--- src/rtl/pulse_wave_generator.sv ---
// ---------------------------------------------------------------------------------------------
// pulse_wave_generator
//
// Pulse / square wave oscillator with glitch-free parameter updates. The requested period,
// duty, amplitude and mode are captured into shadow registers only while the block is idle
// (shadow period < 2) or at the last cycle of a period, so changes made mid-period take
// effect cleanly at the next period boundary.
//
// Optional feature: define PULSE_WAVE_SYNC_EN to add the hard-sync input "sync", which
// restarts the period (cnt -> 0) and reloads the shadows regardless of ena.
//
// Parameters
//   N             width of the period counter, pitch_ticks and duty_ticks
//   W             width of amplitude and out
//
// Ports
//   clk           system clock, all state updates on the rising edge
//   rst           synchronous active-high reset
//   sync          hard sync (only with PULSE_WAVE_SYNC_EN)
//   ena           enable; low pauses the oscillator and silences the output
//   mode          0 = PWM using duty_ticks, 1 = 50% square (duty_ticks ignored)
//   pitch_ticks   requested period in clk cycles
//   duty_ticks    requested high time in clk cycles (mode 0 only)
//   amplitude     level driven on out during the high phase
//   out           waveform sample: amplitude or 0
//   period_start  one-cycle strobe on the first cycle of every period
// ---------------------------------------------------------------------------------------------
module pulse_wave_generator #(
  parameter int unsigned N = 16,
  parameter int unsigned W = 8
) (
  input  logic         clk,
  input  logic         rst,
`ifdef PULSE_WAVE_SYNC_EN
  input  logic         sync,
`endif
  input  logic         ena,
  input  logic         mode,
  input  logic [N-1:0] pitch_ticks,
  input  logic [N-1:0] duty_ticks,
  input  logic [W-1:0] amplitude,
  output logic [W-1:0] out,
  output logic         period_start
);

  localparam logic [N-1:0] CntOne = N'(1);

  // Period counter and shadow registers
  logic [N-1:0] cnt_q, cnt_d;
  logic [N-1:0] per_q, per_d;
  logic [N-1:0] duty_q, duty_d;
  logic [W-1:0] amp_q, amp_d;
  logic         mode_q, mode_d;

  // Control decode
  logic         active;    // shadow period >= 2
  logic         run;       // active and enabled: counter advances, output may be driven
  logic         at_last;   // counter sits on the final cycle of the period
  logic         wrap;      // period boundary this edge
  logic         sync_hit;  // hard sync requested this edge
  logic         load;      // shadows capture the inputs this edge
  logic [N-1:0] deff;      // effective high time

`ifdef PULSE_WAVE_SYNC_EN
  assign sync_hit = sync;
`else
  assign sync_hit = 1'b0;
`endif

  always_comb begin
    active  = (per_q > CntOne);
    run     = active && ena;
    at_last = (cnt_q == (per_q - CntOne));
    wrap    = run && at_last;
    // An inactive block keeps sampling so the first usable setting is picked up at once.
    load    = !active || wrap || sync_hit;
  end

  // Counter next state. A sync coinciding with a wrap yields the same cnt=0 and reload,
  // so the two cases are indistinguishable.
  always_comb begin
    cnt_d = cnt_q;
    if (sync_hit || !active) begin
      cnt_d = '0;
    end else if (run) begin
      cnt_d = at_last ? '0 : (cnt_q + CntOne);
    end
  end

  always_comb begin
    per_d  = per_q;
    duty_d = duty_q;
    amp_d  = amp_q;
    mode_d = mode_q;
    if (load) begin
      per_d  = pitch_ticks;
      duty_d = duty_ticks;
      amp_d  = amplitude;
      mode_d = mode;
    end
  end

  // Reset has priority over sync and ena.
  always_ff @(posedge clk) begin
    if (rst) begin
      cnt_q  <= '0;
      per_q  <= '0;
      duty_q <= '0;
      amp_q  <= '0;
      mode_q <= 1'b0;
    end else begin
      cnt_q  <= cnt_d;
      per_q  <= per_d;
      duty_q <= duty_d;
      amp_q  <= amp_d;
      mode_q <= mode_d;
    end
  end

  // Outputs depend only on registered state plus ena. Because cnt never reaches per_q,
  // deff >= per_q naturally gives a constant-high output and deff = 0 a constant-low one.
  always_comb begin
    deff         = mode_q ? (per_q >> 1) : duty_q;
    out          = (run && (cnt_q < deff)) ? amp_q : '0;
    period_start = run && (cnt_q == '0);
  end

endmodule

--- config.mk ---
export PLATFORM = ihp-sg13g2
export DESIGN_NAME = pulse_wave_generator
export DESIGN_NICKNAME = d
export VERILOG_FILES = /design/src/rtl/pulse_wave_generator.sv
export SDC_FILE = /design/constraint.sdc
export NUM_CORES = 1
export LEC_CHECK = 0
export BUFFER_PORTS_ARGS = -buffer_cell sg13g2_buf_2
export CAP_MARGIN = 20
export CORE_ASPECT_RATIO = 1.5
export CORE_MARGIN = 24
export CORE_UTILIZATION = 29
export DETAILED_ROUTE_END_ITERATION = 6
export PLACE_DENSITY_LB_ADDON = 0.2
export SYNTH_ARGS = -nofsm -noshare
export SYNTH_HDL_FRONTEND = slang
export SYNTH_SLANG_ARGS = --single-unit
--- constraint.sdc ---
create_clock -name clk -period 4.1 [get_ports clk]
set_input_delay 0.205 -clock clk [delete_from_list [all_inputs] [get_ports clk]]
set_output_delay 0.205 -clock clk [all_outputs]
set_load 0.01 [all_outputs]
=== After elaboration in Yosys (flattened, before gate mapping) ===
Index checks and enable logic that the tools add are counted.

* Magnitude comparators: 2
* Add/sub/neg operators: 2
* Equal/unequal tests: 1
* Reduce and logical (&&, ||, !) cells: 8
* Mux-type cells: 3
* Bitwise logic cells: 1

{| class="wikitable"
|+ Operator list
! operator !! number
|-
| $mux 16 || 2
|-
| $add 16x1->16 const B || 1
|-
| $eq 16x16->1 || 1
|-
| $gt 16x1->1 const B || 1
|-
| $logic_not 16->1 || 1
|-
| $lt 16x16->1 || 1
|-
| $sub 16x1->16 const B || 1
|-
| $mux 8 || 1
|-
| $logic_and 1x1->1 || 4
|-
| $reduce_or 2->1 || 1
|-
| $logic_not 1->1 || 1
|-
| $logic_or 1x1->1 || 1
|-
| $not 1->1 || 1
|}

* Input bits: 44
* Register bits: 57
* Output and inout port bits: 9
* Logic and storage cells: 22

=== Logic depth before layout (Yosys ltp) ===
* Depth in word-level cells: 4
* Depth in mapped cells: 11
* Depth with buffers taken out: 7

=== Least setup slack after synthesis ===
OpenSTA, ideal clock, no wires.

* Path type: register -> register
* Start point: register per_q[1]
* End point: register duty_q[0]
* Data required time: 3,982 ps
* Path buffers: 2
* Period minus slack after synthesis: 1,617 ps
* Path slack: 2,483 ps
* Arrival time: 1,499 ps
* Stages on the path, launching flop included: 10
* Library setup time: 118 ps
* Path through: dfrbpq_1 buf_16 nor4_2 nand3_1 nor2_1 mux2_1 nor4_2 a21oi_2 buf_8 mux2_1

* Longest elaborated chain between the ends: 4
* Elaborated cells between the ends (all ways): 7
* Classes of those cells: add/sub: 1; order compare: 1; eq/ne: 1; reduce/logical: 4

{| class="wikitable"
|+ RTL lines
! element !! line !! RTL
|-
| from (decl) || 50 || <nowiki>logic [N-1:0] per_q, per_d;</nowiki>
|-
| from (signal assigned) || 113 || <nowiki>per_q <= per_d;</nowiki>
|-
| $sub 16x1->16 / $gt 16x1->1 (equally long branches) || 73, 71 ||
|-
| $eq 16x16->1 / $logic_and 1x1->1 (equally long branches) || 73, 72 ||
|-
| $logic_and 1x1->1 || 74 || <nowiki>wrap = run && at_last;</nowiki>
|-
| $logic_or 1x1->1 * || 76 || <nowiki>load = !active || wrap || sync_hit;</nowiki>
|-
| to (signal assigned) || 114 || <nowiki>duty_q <= duty_d;</nowiki>
|-
| to (decl) || 51 || <nowiki>logic [N-1:0] duty_q, duty_d;</nowiki>
|}

Every way passes the cells marked *; elsewhere a longest branch is shown, timed or not.
A chain may end at the register's enable or synchronous reset.

=== Worst setup path in the final report ===
* Start point: register mode_q
* End point: output out[1]

* Longest elaborated chain between the ends: 4

{| class="wikitable"
|+ RTL lines
! element !! line !! RTL
|-
| from (decl) || 53 || <nowiki>logic mode_q, mode_d;</nowiki>
|-
| from (signal assigned) || 116 || <nowiki>mode_q <= mode_d;</nowiki>
|-
| $mux 16 || 123 || <nowiki>deff = mode_q ? (per_q >> 1) : duty_q;</nowiki>
|-
| $lt 16x16->1 || 124 || <nowiki>out = (run && (cnt_q < deff)) ? amp_q : '0;</nowiki>
|-
| $logic_and 1x1->1 || 124 ||
|-
| $mux 8 || 124 ||
|-
| to (decl) || 42 || <nowiki>output logic [W-1:0] out,</nowiki>
|}

No other way between the ends.

==> flow_summary.yaml <==
status:
  run_status: "finished, violations left"
  failed_checks: "max-fanout violations"
cells_and_area:
  fin_nets: 643
  layout_commonest_cell: "nor2b_1"
  syn_to_final_growth_pct: 18.6
  drive_gt1_frac: 0.126
  utilization: 0.351
  fin_area_mm2: 0.00884
  n_antenna_cell: 0
  final_cell_mix: "nor2b_1 (79), dfrbpq_1 (57), tiehi (57)"
  fin_cells: 604
pwr:
  ir_worst_vdd_mv: 2.30
  total_power_mw: 2.37
  powerDensity_mw_per_mm2: 268
  p_leak_nw: 1060
drt:
  drc: 0
  ant_nets: 0
  first_pass_iters: 6
  wl_um: 14700
  vias_per_cell: 5.39
  routedWlPerCell_um: 24.3
  num_vias: 3253
  drtIter0Drc: 172
synth:
  avgSynthCellArea_um2: 15.4
  synth_seq_cells: 57
  ys_warn_count: 1
  synth.area.top_cells: "dfrbpq_1 (37%), mux2_1 (14%), nor2b_1 (9.6%)"
  synth_cells: 484
  syn_area_mm2: 0.00745
  ys_seq_area_frac: 0.375
  yosys.area.top_type: "dfrbpq_1"
  netlist.area_leader.share: 0.375
  synth_cell_types: 34
clock_tree:
  cts.htree.levels: 4
  clk_latency_ns: 0.30
  cts_tree: "built"
  ctsResizeCount: 0
  cts_setup_buffers: 0
  cts-buffers-inserted: 17
  cts.sinks: 57
  path_clk_slew_ns: 0.03
  root_buffer: "buf_8"
  ctsHoldBuffers: 0
  clockBufferDepth: 2
timing:
  post-route-min-period_ns: 2.27
  fin_skew_ns: 0.0122
  setup_tns_ns: 0
  finalSetupViolCount: 0
  min_period_over_period: 0.554
  drv_fanout: 1
  fmax_ghz: 0.441
  relSlewSlack: 0.811
  tightest_slew_ns: 0.473
  hold_viol_final: 0
  fin_hold_ws_ns: 0.167
  slew_viol_final: 0
  fin_ws_ns: 1.83
  rsz0062_at_grt: "no"
critical_path:
  crit_type: "reg2out"
  worst-r2r-setup-slack_ns: 1.83
  cp-start-kind: "flop"
  cp_data_arrival_time_ns: 2.06
  end_kind: "primary output"
  cp_max_fo: 8
  required_ns: 3.89
run:
  max_cap_violations: 0
die:
  core_area_mm2: 0.0252
  nWellTaps: 0
  die_area_mm2: 0.0437
  start_util: 0.296
  ios: 53
  die_w_um: 179
  die_h_um: 244
  row_count: 51
global_route:
  antenna_found_initial: 0
  grt.overflow.total: 0
  grt_use_total: 0.0481
  grt_max_degree: 17
  grt_pass1_wl_um: 23000
  grt_pass1_vias: 3503
placed_design:
  hpwl_um: 11800
  portBuffers: 52
  place_ws_ns: 1.83
  dp.cells: 580
  place_area_mm2: 0.00805
  place.gp.congestion: 0.491
min_path:
  hold_class: "in2reg"
[sequential cells by signal (all words and copies together), names as in the netlist]
name,flops
amp_q,8
cnt_q,16
duty_q,16
mode_q,1
per_q,16
[synthesized netlist by cell type (all sizes together)]
library cell	count
a21o	2
a21oi	10
a221oi	10
a22oi	3
and2	26
and4	3
buf	41
dfrbpq	57
inv	28
mux2	56
nand2	19
nand2b	9
nand3	9
nand3b	2
nand4	6
nor2	42
nor2b	79
nor3	12
nor4	10
o21ai	14
or2	8
or3	3
or4	3
tiehi	1
xnor2	28
xor2	3
[critical path, cell delays in order, from the launching register on]
cell and delay [ns]:
dfrbpq_1 0.18, buf_1 0.16, buf_1 0.17, inv_1 0.18, a21oi_1 0.13, a221oi_1 0.20, nand2_1 0.08, nor4_1 0.16
a21oi_1 0.27, nor2_1 0.11, buf_2 0.11
[final timing paths]
check,from,cells past startpoint,end
hold / removal,pitch_ticks[3],3,per_q[3]
setup reg to reg,per_q[3],10,amp_q[0]
setup / recovery,mode_q,10,out[1]
hold reg to reg,duty_q[10],2,duty_q[10]
[kinds of logic (layout without fill, tap and decap cells)]
logic type,count (synthesis),count (layout),synth area share
buffers and inverters,69,133,0.0864
multiplexers,56,56,0.136
AND/OR/NAND/NOR,231,231,0.284
AO/OA/AOI/OAI,39,39,0.0572
flip-flops,57,57,0.375
XOR/XNOR,31,31,0.0604
other,1,57,0.000974
[layout make-up]
type                            count  area (um2)
Clock buffer                       17         749
Inverter                           28         152
Fill cell                        1681       16300
Clock inverter                      7        38.1
Timing Repair Buffer               81         682
Tie cell                           57         414
Sequential cell                    57        2790
Multi-Input combinational cell    357        4010
[power breakdown]
part / switching, mW / internal, mW
Combinational: 0.295 / 0.346
Clock: 0.222 / 0.588
Sequential: 0.0496 / 0.868
Total: 0.567 / 1.80
[layer usage]
| metal | track usage | vias up | wire length [um] |
|---|---|---|---|
| Metal3 | 0.0747 | 63 | 6210 |
| Metal5 | 0 | - | 0 |
| Metal4 | 0.000104 | 0 | 323 |
| Metal2 | 0.123 | 1375 | 8120 |
| Metal1 | - | 1815 | - |
Power figures use the tool's default switching activity.
